===== src/rtl/alu_instr_encoder_pkg.sv =====
// alu_instr_encoder_pkg: ALU op codes, RV32I opcode/funct fields and the instruction packing helpers
package alu_instr_encoder_pkg;

    typedef enum logic [3:0] {
        ALU_ADD  = 4'd0,
        ALU_SUB  = 4'd1,
        ALU_SLL  = 4'd2,
        ALU_SLT  = 4'd3,
        ALU_SLTU = 4'd4,
        ALU_XOR  = 4'd5,
        ALU_SRL  = 4'd6,
        ALU_SRA  = 4'd7,
        ALU_OR   = 4'd8,
        ALU_AND  = 4'd9
    } alu_op_e;

    localparam logic [6:0] OPC_OP     = 7'b0110011;
    localparam logic [6:0] OPC_OP_IMM = 7'b0010011;
    localparam logic [6:0] F7_BASE    = 7'b0000000;
    localparam logic [6:0] F7_ALT     = 7'b0100000;

    localparam logic [2:0] F3_ADD_SUB = 3'b000;
    localparam logic [2:0] F3_SLL     = 3'b001;
    localparam logic [2:0] F3_SLT     = 3'b010;
    localparam logic [2:0] F3_SLTU    = 3'b011;
    localparam logic [2:0] F3_XOR     = 3'b100;
    localparam logic [2:0] F3_SRL_SRA = 3'b101;
    localparam logic [2:0] F3_OR      = 3'b110;
    localparam logic [2:0] F3_AND     = 3'b111;

    // Codes above ALU_AND are unassigned and rejected by the encoder.
    function automatic logic op_defined(input logic [3:0] op);
        return op <= ALU_AND;
    endfunction

    function automatic logic is_shift(input logic [3:0] op);
        return (op == ALU_SLL) || (op == ALU_SRL) || (op == ALU_SRA);
    endfunction

    function automatic logic [2:0] f3_of(input logic [3:0] op);
        logic [2:0] f3;
        case (op)
            ALU_SLL:          f3 = F3_SLL;
            ALU_SLT:          f3 = F3_SLT;
            ALU_SLTU:         f3 = F3_SLTU;
            ALU_XOR:          f3 = F3_XOR;
            ALU_SRL, ALU_SRA: f3 = F3_SRL_SRA;
            ALU_OR:           f3 = F3_OR;
            ALU_AND:          f3 = F3_AND;
            default:          f3 = F3_ADD_SUB;
        endcase
        return f3;
    endfunction

    function automatic logic [6:0] f7_of(input logic [3:0] op);
        return ((op == ALU_SUB) || (op == ALU_SRA)) ? F7_ALT : F7_BASE;
    endfunction

    // Register form, shift-immediate form (shamt in imm[4:0]) or plain 12-bit immediate form.
    function automatic logic [31:0] encode(
        input logic [3:0]  op,
        input logic        imm_form,
        input logic [4:0]  rd,
        input logic [4:0]  rs1,
        input logic [4:0]  rs2,
        input logic [11:0] imm
    );
        logic [2:0] f3;
        logic [6:0] f7;
        f3 = f3_of(op);
        f7 = f7_of(op);
        return !imm_form    ? {f7, rs2, rs1, f3, rd, OPC_OP} :
               is_shift(op) ? {f7, imm[4:0], rs1, f3, rd, OPC_OP_IMM} :
                              {imm, rs1, f3, rd, OPC_OP_IMM};
    endfunction

endpackage


===== src/rtl/alu_instr_encoder_fifo.sv =====
// instr_fifo2: two-entry registered valid/ready FIFO; accepts a push on a full queue only alongside a pop
module instr_fifo2 #(
    parameter int             W       = 40,
    parameter logic [W-1:0]   RST_VAL = '0
) (
    input  logic         clk,
    input  logic         rst_n,
    input  logic         in_valid,
    output logic         in_ready,
    input  logic [W-1:0] in_data,
    output logic         out_valid,
    input  logic         out_ready,
    output logic [W-1:0] out_data
);

    logic [W-1:0] mem_q [2];
    logic [W-1:0] mem_d [2];
    logic         wr_ptr_q, wr_ptr_d;
    logic         rd_ptr_q, rd_ptr_d;
    logic [1:0]   cnt_q, cnt_d;
    logic         push, pop;

    assign in_ready  = (cnt_q != 2'd2) || out_ready;
    assign out_valid = cnt_q != 2'd0;
    assign out_data  = mem_q[rd_ptr_q];

    // Pointer/count update; when full, the write slot equals the slot being popped this cycle.
    always_comb begin
        push     = in_valid && in_ready;
        pop      = out_valid && out_ready;
        mem_d    = mem_q;
        if (push) mem_d[wr_ptr_q] = in_data;
        wr_ptr_d = wr_ptr_q ^ push;
        rd_ptr_d = rd_ptr_q ^ pop;
        cnt_d    = cnt_q + 2'(push) - 2'(pop);
    end

    // Storage and pointers; reset empties the queue and restores the idle output word.
    always_ff @(posedge clk or negedge rst_n) begin
        if (!rst_n) begin
            mem_q    <= '{default: RST_VAL};
            wr_ptr_q <= 1'b0;
            rd_ptr_q <= 1'b0;
            cnt_q    <= 2'd0;
        end else begin
            mem_q    <= mem_d;
            wr_ptr_q <= wr_ptr_d;
            rd_ptr_q <= rd_ptr_d;
            cnt_q    <= cnt_d;
        end
    end

endmodule


===== src/rtl/alu_instr_encoder.sv =====
// alu_instr_encoder: packs ALU requests into RV32I OP/OP-IMM words and streams them with word addresses
module alu_instr_encoder
    import alu_instr_encoder_pkg::*;
#(
    parameter int            AW        = 8,
    parameter logic [AW-1:0] BASE_ADDR = '0
) (
    input  logic          clk,
    input  logic          rst_n,
    input  logic          req_valid,
    output logic          req_ready,
    input  logic [3:0]    req_alu_op,
    input  logic          req_is_imm,
    input  logic [4:0]    req_rd,
    input  logic [4:0]    req_rs1,
    input  logic [4:0]    req_rs2,
    input  logic [11:0]   req_imm,
    input  logic          addr_clr,
    output logic          out_valid,
    input  logic          out_ready,
    output logic [31:0]   out_instr,
    output logic [AW-1:0] out_addr,
    output logic          err_pulse,
    output logic [7:0]    err_cnt
);

    logic [AW-1:0]    addr_q, addr_d;
    logic             err_pulse_q, err_pulse_d;
    logic [7:0]       err_cnt_q, err_cnt_d;
    logic             legal, accept, enq_valid;
    logic [31:0]      instr;
    logic [31+AW:0]   fifo_out;

    // Legality, encoding and counters; illegal requests complete the handshake but never enqueue.
    always_comb begin
        accept      = req_valid && req_ready;
        legal       = op_defined(req_alu_op) && !(req_is_imm && (req_alu_op == ALU_SUB));
        enq_valid   = req_valid && legal;
        instr       = encode(req_alu_op, req_is_imm, req_rd, req_rs1, req_rs2, req_imm);
        addr_d      = addr_clr ? BASE_ADDR : (accept && legal) ? addr_q + AW'(1) : addr_q;
        err_pulse_d = accept && !legal;
        err_cnt_d   = err_cnt_q + 8'(err_pulse_d && (err_cnt_q != 8'hFF));
    end

    // Address counter and error reporting state.
    always_ff @(posedge clk or negedge rst_n) begin
        if (!rst_n) begin
            addr_q      <= BASE_ADDR;
            err_pulse_q <= 1'b0;
            err_cnt_q   <= 8'd0;
        end else begin
            addr_q      <= addr_d;
            err_pulse_q <= err_pulse_d;
            err_cnt_q   <= err_cnt_d;
        end
    end

    instr_fifo2 #(
        .W       (32 + AW),
        .RST_VAL ({32'd0, BASE_ADDR})
    ) u_fifo (
        .clk       (clk),
        .rst_n     (rst_n),
        .in_valid  (enq_valid),
        .in_ready  (req_ready),
        .in_data   ({instr, addr_q}),
        .out_valid (out_valid),
        .out_ready (out_ready),
        .out_data  (fifo_out)
    );

    assign out_instr = fifo_out[31+AW:AW];
    assign out_addr  = fifo_out[AW-1:0];
    assign err_pulse = err_pulse_q;
    assign err_cnt   = err_cnt_q;

endmodule

===== config.mk =====
export PLATFORM = asap7
export DESIGN_NAME = alu_instr_encoder
export DESIGN_NICKNAME = d
export VERILOG_FILES = /design/src/rtl/alu_instr_encoder_pkg.sv /design/src/rtl/alu_instr_encoder_fifo.sv /design/src/rtl/alu_instr_encoder.sv
export SDC_FILE = /design/constraint.sdc
export NUM_CORES = 1
export LEC_CHECK = 0
export BUFFER_PORTS_ARGS = -buffer_cell BUFx2_ASAP7_75t_R
export CORE_MARGIN = 1
export CORE_UTILIZATION = 57
export CORNER = TC
export DETAILED_ROUTE_END_ITERATION = 10
export GPL_TIMING_DRIVEN = 0
export PLACE_DENSITY = 0.81
export SYNTH_ARGS = -nofsm -noshare
export SYNTH_HDL_FRONTEND = slang
export SYNTH_SLANG_ARGS = --single-unit

===== constraint.sdc =====
# times in ps, capacitances in fF
create_clock -name clk -period 390 [get_ports clk]
set_input_delay 39 -clock clk [delete_from_list [all_inputs] [get_ports clk]]
set_output_delay 39 -clock clk [all_outputs]
set_load 5 [all_outputs]

* Yosys cells after proc, flatten, opt, wreduce, memory -nomap -nowiden *
Memory sizes are Yosys's and may differ from the RTL's.
Index checks and enable logic that the tools add are counted.

operators by class
  magnitude comparators = 4
  add/sub/neg operators = 4
  equality and inequality tests = 6
  reduce and logical (&&, ||, !) cells = 18
  muxes and demuxes = 11
  bitwise logic cells = 4

operators with widths
  kind                                                                          count
  40-bit 2-to-1 mux                                                             4
  80-bit bitwise mux                                                            1
  32-bit 2-to-1 mux                                                             2
  40-bit demux with 1-bit select                                                1
  8-bit 2-to-1 mux                                                              2
  1-bit logical AND                                                             10
  8-bit by 1-bit adder with 8-bit output                                        1
  8-bit by 1-bit adder with 8-bit output, second input constant                 1
  4-bit by 3-bit == test with 1-bit output, second input constant               2
  8-bit != test, second input constant                                          1
  6-bit 2-to-1 mux                                                              1
  4-bit by 1-bit == test with 1-bit output, second input constant               1
  4-bit by 2-bit == test with 1-bit output, second input constant               1
  2-bit >= comparator, second input constant                                    2
  4-bit less-or-equal comparator, second input constant                         1
  1-bit logical OR                                                              4
  1-bit NOT with 2-bit output                                                   2
  2-bit nonzero test                                                            2
  2-bit by 1-bit adder with 2-bit output                                        1
  1-bit zero test                                                               2
  2-bit by 1-bit less-than comparator with 1-bit output, second input constant  1
  2-bit != test, second input constant                                          1
  2-bit by 1-bit subtractor with 2-bit output                                   1
  1-bit XOR                                                                     2

storage, ports and cells
  word-level logic and storage cells = 56
  memories = 1
  output and inout port bits = 51
  register bits after elaboration = 101
  bits in read-only memories = 48

memory list
  name              words  width  read ports  clocked after memory_dff  write ports  line                         text
  (name not given)  16     3      1           0                         0            alu_instr_encoder_pkg.sv:42  case (op)

* Longest topological paths before layout *
Gate-level depths: netlist (run 1).

  depth after elaboration = 8
  gate-level depth with buffers = 8
  gate-level depth less buffers = 6

* Hierarchy *
From an unflattened synthesis (run 1), not the netlist that was laid out.

second synthesis, totals
  cells, all modules = 565
  area total of the unflattened synthesis = 83.150 µm²

by module, submodules not included
  module             seq. area each (µm²)  instances  area each (µm²)  cells an instance
  instr_fifo2        31.843                1          66.339           431
  alu_instr_encoder  6.444                 1          16.811           134

* Worst setup path after synthesis (run 1) *
Ideal clock, no wire load.

  path kind = register to register
  start point = reg addr_q[0]
  end point = reg addr_q[7]
  data required time = 371.2 ps
  slack = 106.9 ps
  arrival = 264.3 ps
  stages on the path, launching flop included = 6
  library setup time = 18.8 ps
  cell sequence = DFFASRHQNx1 OR3x1 OR5x1 OR4x1 XOR2x2 AND2x2

between the ends
  cells in the longest elaborated chain, start to end = 3

RTL lines
  element                                 line                     text
  from (decl)                             alu_instr_encoder.sv:27  logic [AW-1:0] addr_q, addr_d;
  from (signal assigned)                  alu_instr_encoder.sv:52  addr_q <= addr_d;
  8-bit by 1-bit adder with 8-bit output  alu_instr_encoder.sv:40  addr_d = addr_clr ? BASE_ADDR : (accept && legal) ? addr_q + AW'(1) : addr_q;
  8-bit 2-to-1 mux (2 in series)          alu_instr_encoder.sv:40

No other way between the ends. The select of a mux whose other input is x is not followed.
A chain may end at the register's enable or synchronous reset.

* Worst setup path in the final report (run 1) *
  start point = reg u_fifo.rd_ptr_q
  end point = out out_instr[1]

between the ends
  cells in the longest elaborated chain, start to end = 4

RTL lines
  element                                                line                          text
  from (decl)                                            alu_instr_encoder_fifo.sv:19  logic rd_ptr_q, rd_ptr_d;
  from (signal assigned)                                 alu_instr_encoder_fifo.sv:48  rd_ptr_q <= rd_ptr_d;
  1-bit NOT with 2-bit output (not written as such)      alu_instr_encoder_fifo.sv:25  assign out_data = mem_q[rd_ptr_q];
  40-bit 2-to-1 mux (not written as such) (3 in series)  alu_instr_encoder_fifo.sv:25
  to (decl)                                              alu_instr_encoder.sv:21       output logic [31:0] out_instr,

No other way between the ends. The select of a mux whose other input is x is not followed.

==> results of run 1 <==
==> timing repair <==
action / in CTS / in global routing
hold endpoints to repair: 64 / 4
setup buffers: 0 / 0
endpoints found under the setup margin: 0 / 0
hold buffers: 13 / 1
==> where the power goes <==
| group | switching [uW] | total (uW) | leakage (uW) | internal (uW) |
|---|---|---|---|---|
| logic | 427 | 791 | 0.0420 | 364 |
| clock network | 86.9 | 147 | 0.00167 | 59.8 |
| registers | 80.7 | 506 | 0.0158 | 426 |
==> metal layers <==
layer | GRT usage, % | part of all wire (%)
M2 | 21.7 | 35
M3 | 20.0 | 50
M4 | 2.76 | 9.8
M5 | 4.10 | 4.7
M6 | 0 | 0
M7 | 0 | 0
==> cell usage after synthesis (4+ instances only) <==
cell | number | area share [%]
AO21x1 | 39 | 4.8
OA21x2 | 70 | 10
AOI21x1 | 12 | 2.0
AND3x1 | 6 | 0.74
XNOR2x1 | 5 | 1.2
OR2x2 | 12 | 1.5
BUFx2 | 18 | 1.9
INVx1 | 55 | 3.4
NAND2x1 | 61 | 7.6
OR5x1 | 4 | 0.66
AND2x2 | 41 | 5.1
OR3x1 | 7 | 0.87
OR4x1 | 6 | 0.87
AO32x1 | 4 | 0.66
BUFx3 | 8 | 0.99
DFFASRHQNx1 | 91 | 49
OAI21x1 | 4 | 0.66
NOR2x1 | 20 | 2.5
==> final timing paths <==
path	from	endpoint	slack, ps	cells after the start
worst min register to register	u_fifo.mem_q[12]$_DFFE_PN0P_	u_fifo.mem_q[12]$_DFFE_PN0P_	55	1
worst min-delay path	out_ready	u_fifo.cnt_q[1]$_DFF_PN0_	4	3
worst max register to register	addr_q[0]$_DFFE_PN0P_	addr_q[7]$_DFFE_PN0P_	86	5
worst max-delay path	u_fifo.rd_ptr_q$_DFF_PN0_	out_instr[1]	57	6
max in group asynchronous	rst_n	err_cnt[3]$_DFF_PN0_	297	5
min in group asynchronous	rst_n	u_fifo.mem_q[30]$_DFFE_PN0P_	16	4
==> sequential cells by signal, summed over array words and instances (netlist names) <==
name / cells
err_cnt: 8
u_fifo.wr_ptr_q: 1
u_fifo.cnt_q: 2
u_fifo.rd_ptr_q: 1
addr_q: 8
err_pulse: 1
u_fifo.mem_q: 70
==> layout make-up <==
type / count / area, um^2 / area share (%)
multi-input combinational: 311 / 30.3 / 35.1
clock inverter: 2 / 0.146 / 0.169
clock buffer: 13 / 1.31 / 1.52
inverter: 57 / 2.65 / 3.07
buffer: 33 / 3.06 / 3.55
sequential: 91 / 34.5 / 40.0
timing repair buffer: 98 / 7.89 / 9.14
tie: 94 / 4.11 / 4.76
tap: 80 / 2.33 / 2.70
==> critical path: cells and delay by family (launching register included) <==
family / cells / cell delay [ps]
buffers and inverters: 4 / 118
DFF: 1 / 58
and+or+nand+nor: 1 / 23
AOI/OAI and AO/OA: 1 / 27
==> metrics by stage <==
step	utilization, %	cells	power [uW]	setup WS [ps]	cell area [um^2]
global placement	69.4	748	1290	96.4	83.0
finish	72.2	779	1440	57.0	86.3
detailed placement	70.1	750	1310	95.1	83.9
floorplan	-	586	1130	107	74.7
CTS	72.2	778	1450	56.4	86.3
global route	72.2	779	1490	45.1	86.3
==> kinds of logic after synthesis <==
group,synth area share [%]
fa+ha+maj,0.186
compound gates,19.0
flops,48.8
xor+xnor,2.37
buf+inv,8.09
simple gates,21.4
other cells,0.124
==> summary.txt, run 1 <==
Worst setup path
  – Data required, critical path: 351 ps
  – Worst path max stage delay: between 50 and 60 ps
  – Category of the critical setup timing path: register to output pin
  – Slowest stage cell on the critical path: DFFASRHQNx1
  – Crit path capture type: output pin
  – Worst setup SP type: register
  – WP data arrival: approximately 300 ps
  – Cell breakdown of the critical path: BUFx2 > BUFx2 > NAND2x1 > OA21x2 > BUFx2 > BUFx2
  – Cell mode on critical path: BUFx2
  – Largest fanout on the critical path: 10

Routing
  – Antenna viol nets, final: 0
  – Routed length on M3: ~700 um
  – Total routed wirelength: 1.39 mm
  – Vias/cell: around 6.4
  – Average wire per cell in the routed design: 1.78 um
  – Vias post-DR: roughly 5000
  – Post-route DRC: 0
  – M4 wire len: 136 um
  – DRC violation total after the first TritonRoute iteration: 85
  – Count of TritonRoute iterations in the first routing pass: 4
  – Total routed wire length on the M2 layer: around 490 um

Logic synthesis
  – Mean area per synthesized cell: 0.143 um^2
  – Synth Register Bits: 91
  – Synthesized cell area: ~70 um^2
  – Commonest register cell after synthesis: DFFASRHQNx1
  – Proportion of synthesized flip-flops having asynchronous set or reset: 100%
  – Share of the yosys chip area belonging to registers: about half
  – Unique masters post-synth: 35
  – Ys Warns: 1
  – Gate count of the mapped netlist: 494

STA
  – Post-route clock period utilization: between 80 and 90%
  – Fin Hold WS: just under 4 ps
  – Skew final: 4.03 ps
  – Max Transition Viols Final: 0
  – Fmax: approximately 3000 MHz
  – Max transition margin: 79.1%
  – Transition time of the tightest slew-check pin: 66.9 ps
  – Final setup violation count: 0
  – Min Tclk post-route: 333 ps
  – Final total negative setup slack: 0 ps
  – Setup repair after global routing missed its margin: false
  – Final hold violations: 0

Layout
  – Commonest non-fill, non-tap cells in the layout: BUFx2 (116), DFFASRHQNx1 (91), TIEHIx1 (91), OA21x2 (70), NAND2x1 (61)
  – Area added between synthesis and finish: 22.2%
  – Filler instances: about 630
  – Layout cell share with drive strength beyond 1: a little over 40%
  – Commonest non-fill, non-tap cell in the layout: BUFx2
  – Post-layout nets: 732
  – Number of inserted diodes: 0

Global routing
  – GR Util All Layers: 9.88%
  – Remaining global-route overflow: 0
  – Pin count of the biggest net entering global routing: 48
  – First-pass GRT wire length: ~2.2 mm
  – Vias in the first global route: roughly 4700

Placement
  – IO buf count: approximately 80
  – Weighted congestion at the end of routability-driven global placement: between 0.5 and 0.6
  – Half-perimeter wire length after placement: ~1 mm

Floorplanning
  – Number of rows in the core area: 40
  – Chip width: between 10 and 15 um
  – Vertical die dimension: 13.1 um
  – Die area: around 170 um^2
  – Core Area: roughly 120 um^2
  – Starting utilization of the core area: around three fifths
  – Number of top-level pins: between 80 and 90

CTS
  – Clk root buf: BUFx4
  – Worst skew pair latency: around 64 ps
  – Post_cts resized: 0
  – Clock slew at the register clock pins of the worst setup and hold paths: 26 ps
  – Number of clock sinks: a little over 90
  – Clock tree from TritonCTS: done
  – Count of H-tree levels built during CTS: 3
  – Cts bufs inserted: 9
  – Clock Path Buffers: 2

Power
  – P_leak: slightly below 0.06 uW
  – PwrDens: between 15000 and 20000 nW/um^2
  – Largest voltage drop on the vdd net: around 10 mV

Outcome
  – Run status: completed

Hold path
  – Class of the tightest hold or removal check: input pin to register

Flow run
  – Max Cap Viol: 0
(Power assumes the default switching activity.)
==> run 2, diff against run 1 <==
--- a/config.mk
+++ b/config.mk
@@ -7,11 +7,11 @@
 export LEC_CHECK = 0
 export BUFFER_PORTS_ARGS = -buffer_cell BUFx2_ASAP7_75t_R
 export CORE_MARGIN = 1
-export CORE_UTILIZATION = 57
+export CORE_UTILIZATION = 62
 export CORNER = TC
 export DETAILED_ROUTE_END_ITERATION = 10
 export GPL_TIMING_DRIVEN = 0
-export PLACE_DENSITY = 0.81
+export PLACE_DENSITY = 0.87
 export SYNTH_ARGS = -nofsm -noshare
 export SYNTH_HDL_FRONTEND = slang
 export SYNTH_SLANG_ARGS = --single-unit
==> constraint.sdc (replaced) <==
# times in ps, capacitances in fF
create_clock -name clk -period 400 [get_ports clk]
set_input_delay 40 -clock clk [delete_from_list [all_inputs] [get_ports clk]]
set_output_delay 40 -clock clk [all_outputs]
set_load 5 [all_outputs]
==> run 2 against run 1 <==
Via count increased by 0.68%. Clock power increased by 22%. Worst hold slack got worse by 2.1 ps. Critical endpoint unchanged. Largest cell class unchanged. Highest routed layer unchanged.
==> summary.txt, run 2 (same netlist as run 1, synthesis figures left out) <==
Outcome
  – Run status: completed

CTS
  – Clock slew at the register clock pins of the worst setup and hold paths: 26 ps (about the same)
  – # Post-CTS Setup Buffers: 0 (unchanged)
  – Clock tree from TritonCTS: done
  – Count of H-tree levels built during CTS: 3 (unchanged)
  – Clk root buf: BUFx4
  – Cts bufs inserted: 9 (unchanged)
  – Post_cts resized: 0 (unchanged)
  – Worst skew pair latency: 64 ps (about the same)
  – Number of clock sinks: 91 (unchanged)
  – Clock Path Buffers: 2 (unchanged)

Power
  – Total Power: 1450 uW (+0.18%)
  – PwrDens: 16700 nW/um^2 (-0.41%)
  – P_leak: 0.0604 uW (+1.6%)
  – Largest voltage drop on the vdd net: 10.8 mV (+3.4%)

Placement
  – Weighted congestion at the end of routability-driven global placement: 0.529 (-2.7%)
  – Half-perimeter wire length after placement: 1.01 mm (-2.3%)
  – IO buf count: 82 (unchanged)

Hold path
  – Class of the tightest hold or removal check: input pin to async pin

STA
  – Transition time of the tightest slew-check pin: 68.3 ps (+1.46 ps)
  – Final hold violations: 0 (unchanged)
  – Setup repair after global routing missed its margin: false
  – Max Transition Viols Final: 0 (unchanged)
  – Skew final: 4.01 ps (-0.0212 ps)
  – Post-route clock period utilization: 83.5%
  – Min Tclk post-route: 334 ps
  – Final total negative setup slack: 0 ps (unchanged)
  – Final setup violation count: 0 (unchanged)
  – Max transition margin: 78.6% (-0.46 points)
  – Fmax: ~3000 MHz

Worst setup path
  – Cell type group with the largest total delay on the critical path: buffers and inverters
  – Critical path buffer and inverter count: 4 (unchanged)
  – Crit path capture type: output pin
  – Worst setup SP type: register
  – Instance count on the critical path: 6 (unchanged)
  – Data required, critical path: 360 ps (+9 ps)
  – Cell mode on critical path: BUFx2
  – Largest fanout on the critical path: 10 (unchanged)
  – Worst path max stage delay: 59 ps (about the same)
  – Path depth of the worst reg2reg path: 8 (+3)
  – Category of the critical setup timing path: register to output pin
  – WP data arrival: 294 ps (about the same)
  – Cell breakdown of the critical path: BUFx2 > BUFx2 > NAND2x1 > OA21x2 > BUFx2 > BUFx2
  – Slowest stage cell on the critical path: DFFASRHQNx1

Floorplanning
  – Number of rows in the core area: 39 (-2.5%)
  – Vertical die dimension: 12.7 um (-3.5%)
  – Starting utilization of the core area: 63.1% (+4.0 points)
  – Chip width: 12.7 um (-3.5%)
  – Core Area: 112 um^2 (-6.3%)
  – Die area: 161 um^2 (-6.9%)
  – Number of top-level pins: 88 (unchanged)

Routing
  – DRC violation total after the first TritonRoute iteration: 161 (+89%)
  – Average wire per cell in the routed design: 1.77 um (-0.38%)
  – Post-route DRC: 0 (unchanged)
  – Vias/cell: 6.47 (+0.81%)
  – Total routed wirelength: 1.38 mm (-0.50%)
  – Vias post-DR: 5037 (+0.68%)
  – Total routed wire length on the M2 layer: 479 um (-1.6%)
  – Top routing layer used: M5
  – Antenna viol nets, final: 0 (unchanged)
  – Count of TritonRoute iterations in the first routing pass: 4 (unchanged)
  – Routed length on M3: 705 um (+1.1%)
  – M4 wire len: 131 um (-3.7%)

Global routing
  – GR Util All Layers: 10.6% (+0.74 points)
  – Pin count of the biggest net entering global routing: 47 (-2.1%)
  – First-pass GRT wire length: 2.25 mm (+0.40%)
  – Vias in the first global route: 4828 (+2.8%)
  – Remaining global-route overflow: 0 (unchanged)

Layout
  – Max FFs per register: 70 (unchanged)
  – Commonest non-fill, non-tap cells in the layout: BUFx2 (113), DFFASRHQNx1 (91), TIEHIx1 (91), OA21x2 (70), NAND2x1 (61)
  – Register containing the most flip-flops in the final layout: u_fifo.mem_q
  – Commonest non-fill, non-tap cell in the layout: BUFx2
  – Layout cell share with drive strength beyond 1: 41.4% (+0.084 points)
  – Post-layout nets: 732 (unchanged)
  – Number of inserted diodes: 0 (unchanged)
  – Area added between synthesis and finish: 23.0%

Flow run
  – Max Cap Viol: 0 (unchanged)
[run 2: final timing paths]
path / startpoint / endpoint / slack (ps)
worst max register to register: u_fifo.cnt_q[1]$_DFF_PN0_ / u_fifo.mem_q[30]$_DFFE_PN0P_ / 98
worst max-delay path: u_fifo.rd_ptr_q$_DFF_PN0_ / out_instr[1] / 66
max in group asynchronous: rst_n / addr_q[6]$_DFFE_PN0P_ / 358
min in group clk: out_ready / u_fifo.cnt_q[1]$_DFF_PN0_ / 6
worst min register to register: u_fifo.mem_q[52]$_DFFE_PN0P_ / u_fifo.mem_q[52]$_DFFE_PN0P_ / 56
worst min-delay path: rst_n / u_fifo.mem_q[26]$_DFFE_PN0P_ / 2
[run 2: worst min-delay path, delay by kind of cell]
kind / cells / cell delay [ps]
buffers and inverters: 3 / 57
[run 2: final cells by class]
type                       count  area (um^2)
clock inverter                 2        0.146
clock buffer                  14         1.88
timing repair buffer          98         7.89
buffer                        33         3.06
tap                           78         2.27
multi-input combinational    311         30.3
tie                           94         4.11
fill                         526         25.2
inverter                      57         2.65
sequential                    91         34.5
[run 2: per-layer routing]
metal,GRT usage [%],vias to the layer above
M1,-,1886
M2,23.9,2736
M3,22.0,343
M4,2.33,72
M5,4.01,0
M6,0,0
M7,0,-
[run 2: per-stage QoR]
| stage | setup WS (ps) | utilization (%) | hold WS, ps | cells | instance area [um^2] |
|---|---|---|---|---|---|
| final | 65.8 | 77.5 | 1.78 | 778 | 86.9 |
| after global routing | 54.0 | 77.5 | 0.192 | 778 | 86.9 |
| after CTS | 65.0 | 77.5 | 1.76 | 778 | 86.9 |
| after detailed placement | 104 | 74.8 | 35.9 | 748 | 83.8 |
| after global placement | 108 | 74.0 | 55.7 | 746 | 82.9 |
| after floorplan | 117 | - | 18.8 | 586 | 74.7 |
[run 2: report_power, final]
group	internal (uW)	leakage, uW	switching (uW)
registers	415	0.0158	78.7
clock network	90.5	0.00263	88.4
logic	355	0.0420	419
[run 2: timing repair]
item / in CTS / in global routing
endpoints found under the hold margin: 72 / 0
endpoints found under the setup margin: 0 / 0
hold buffers: 14 / 0
==> run 3, diff against run 2 <==
--- a/config.mk
+++ b/config.mk
@@ -7,11 +7,11 @@
 export LEC_CHECK = 0
 export BUFFER_PORTS_ARGS = -buffer_cell BUFx2_ASAP7_75t_R
 export CORE_MARGIN = 1
-export CORE_UTILIZATION = 62
+export CORE_UTILIZATION = 57
 export CORNER = TC
 export DETAILED_ROUTE_END_ITERATION = 10
 export GPL_TIMING_DRIVEN = 0
-export PLACE_DENSITY = 0.87
+export PLACE_DENSITY = 0.81
 export SYNTH_ARGS = -nofsm -noshare
 export SYNTH_HDL_FRONTEND = slang
 export SYNTH_SLANG_ARGS = --single-unit
==> constraint.sdc (replaced) <==
# times in ps, capacitances in fF
create_clock -name clk -period 350 [get_ports clk]
set_input_delay 35 -clock clk [delete_from_list [all_inputs] [get_ports clk]]
set_output_delay 35 -clock clk [all_outputs]
set_load 5 [all_outputs]
==> run 3 against run 2 <==
Clock skew is 0.54 ps higher. Sequential power is 14% higher. Global-route usage is 0.73 points lower. Via count is 0.16% higher. Total power is 11% higher. Critical path depth stayed put. Combinational power is 14% higher. Flip-flop and latch count stayed put. Sequential share of layout area is 0.17 points higher. Utilization is 5.2 points lower. Non-clock buffer count is 2 higher. Highest routed layer unchanged.
==> summary.txt, run 3 (same netlist as run 1, synthesis figures left out) <==
Worst setup path
  – Category of the critical setup timing path: register to output pin
  – Instance count on the critical path: 6 (unchanged)
  – Data required, critical path: 315 ps (-45 ps)
  – Worst setup SP type: register
  – Path depth of the worst reg2reg path: 5 (-3)
  – Largest fanout on the critical path: 10 (unchanged)
  – Worst path max stage delay: 58 ps (about the same)
  – Crit path capture type: output pin
  – Cell mode on critical path: BUFx2
  – WP data arrival: 294 ps (about the same)
  – Cell breakdown of the critical path: BUFx2 > BUFx2 > NAND2x1 > OA21x2 > BUFx2 > BUFx2
  – Slowest stage cell on the critical path: DFFASRHQNx1
  – Critical path buffer and inverter count: 4 (unchanged)
  – Cell type group with the largest total delay on the critical path: buffers and inverters

Routing
  – M4 wire len: 145 um (+11%)
  – Average wire per cell in the routed design: 1.78 um (+0.12%)
  – Total routed wire length on the M2 layer: 477 um (-0.42%)
  – Total routed wirelength: 1.39 mm (+0.51%)
  – DRC violation total after the first TritonRoute iteration: 85 (-47%)
  – Count of TritonRoute iterations in the first routing pass: 3 (-1)
  – Routed length on M3: 698 um (-0.99%)
  – Vias post-DR: 5045 (+0.16%)
  – Antenna viol nets, final: 0 (unchanged)
  – Post-route DRC: 0 (unchanged)
  – Vias/cell: 6.46 (-0.23%)

Layout
  – Max FFs per register: 70 (unchanged)
  – Combined area of the multi-input logic cells: 30.3 um^2 (unchanged)
  – Layout cell share with drive strength beyond 1: 41.5% (+0.084 points)
  – Area taken by flip-flops and latches: 34.5 um^2 (unchanged)
  – Number of inserted diodes: 0 (unchanged)
  – Area added between synthesis and finish: 22.4%
  – Filler instances: 627 (+19%)
  – Register containing the most flip-flops in the final layout: u_fifo.mem_q
  – Commonest non-fill, non-tap cell in the layout: BUFx2
  – Commonest non-fill, non-tap cells in the layout: BUFx2 (118), DFFASRHQNx1 (91), TIEHIx1 (91), OA21x2 (70), NAND2x1 (61)
  – Post-layout nets: 734 (+0.27%)

Outcome
  – Run status: completed

STA
  – Transition time of the tightest slew-check pin: 65.7 ps (-2.66 ps)
  – Fmax: a little over 3000 MHz
  – Setup repair after global routing missed its margin: false
  – Fin Hold WS: 5.93 ps (+4.15 ps)
  – Post-route clock period utilization: a little over nine tenths
  – Final setup violation count: 0 (unchanged)
  – Max Transition Viols Final: 0 (unchanged)
  – Final hold violations: 0 (unchanged)
  – Min Tclk post-route: between 300 and 400 ps
  – Skew final: 4.55 ps (+0.543 ps)
  – Max transition margin: 79.5% (+0.83 points)
  – Final total negative setup slack: 0 ps (unchanged)

Flow run
  – Max Cap Viol: 0 (unchanged)

Power
  – Largest voltage drop on the vdd net: 11.7 mV (+7.8%)
  – PwrDens: 18600 nW/um^2 (+12%)
  – P_leak: 0.0596 uW (-1.4%)

Placement
  – IO buf count: 82 (unchanged)
  – Half-perimeter wire length after placement: 1.03 mm (+2.4%)
  – Weighted congestion at the end of routability-driven global placement: 0.544 (+2.8%)

CTS
  – Clk root buf: BUFx4
  – Number of clock sinks: 91 (unchanged)
  – Cts bufs inserted: 9 (unchanged)
  – Count of H-tree levels built during CTS: 3 (unchanged)
  – Clock Path Buffers: 2 (unchanged)
  – Worst skew pair latency: 65 ps (about the same)
  – Clock slew at the register clock pins of the worst setup and hold paths: 26 ps (about the same)
  – Clock tree from TritonCTS: done
  – # Post-CTS Setup Buffers: 0 (unchanged)

Global routing
  – Remaining global-route overflow: 0 (unchanged)
  – GR Util All Layers: 9.89% (-0.73 points)
  – First-pass GRT wire length: 2.24 mm (-0.27%)
  – Pin count of the biggest net entering global routing: 48 (+2.1%)
  – Vias in the first global route: 4705 (-2.5%)

Floorplanning
  – Number of rows in the core area: 40 (+2.6%)
  – Number of top-level pins: 88 (unchanged)
  – Core Area: 120 um^2 (+6.7%)
  – Chip width: 13.1 um (+3.6%)
  – Die area: 172 um^2 (+7.4%)
  – Starting utilization of the core area: 59.1% (-4.0 points)
  – Vertical die dimension: 13.1 um (+3.6%)

Hold path
  – Class of the tightest hold or removal check: input pin to register
  – Cells on Worst Hold Path: 3
## run 3: changes by cell type in the layout (fill, tap and decap cells not counted), sizes merged
cell	delta
BUF	+1
## run 3: routing by layer
layer	global-route usage, %	vias to the layer above	part of all wire [%]
M4	2.76	65	10
M5	4.15	0	4.7
M1	-	1891	-
M7	0	-	0
M2	21.7	2738	34
M3	20.0	351	50
M6	0	0	0
## run 3: final timing paths
path	start	endpoint	slack [ps]
setup / recovery	u_fifo.rd_ptr_q$_DFF_PN0_	out_instr[1]	21
hold / removal	req_rs1[4]	u_fifo.mem_q[67]$_DFFE_PN0P_	6
setup reg to reg	addr_q[0]$_DFFE_PN0P_	addr_q[7]$_DFFE_PN0P_	46
hold reg to reg	u_fifo.mem_q[12]$_DFFE_PN0P_	u_fifo.mem_q[12]$_DFFE_PN0P_	55
max in group asynchronous	rst_n	err_cnt[3]$_DFF_PN0_	263
min in group asynchronous	rst_n	u_fifo.mem_q[30]$_DFFE_PN0P_	13
## run 3: worst min-delay path, cell delays in order
cell	delay (ps)
BUFx2	15
BUFx2	18
AO21x1	20
## run 3: per-stage QoR
step / setup WS, ps / cells / cell area (um^2) / power, uW / util (%)
floorplan: 66.9 / 586 / 74.7 / 1260 / -
global placement: 56.4 / 748 / 83.0 / 1440 / 69.4
detailed placement: 55.1 / 750 / 83.9 / 1460 / 70.1
CTS: 20.4 / 781 / 86.5 / 1620 / 72.3
global route: 9.05 / 781 / 86.5 / 1670 / 72.3
finish: 20.8 / 781 / 86.5 / 1610 / 72.3
## run 3: timing repair
item | in CTS | in global routing
endpoints found under the hold margin | 67 | 0
hold buffers | 16 | 0
gates resized for setup | 0 | 0
## run 3: layout make-up
class,count,area share (%)
well taps,80,2.70
multi-input cells,311,35.1
clock buffers,13,1.52
flip-flops and latches,91,39.9
inverters,57,3.07
tie cells,94,4.75
clock inverters,2,0.169
plain buffers,33,3.54
repair buffers,100,9.29
## run 3: power by group
group	total [uW]	internal (uW)	switching [uW]
logic	882	406	476
registers	564	474	89.8
clock network	164	66.6	97.1
total	1610	947	663
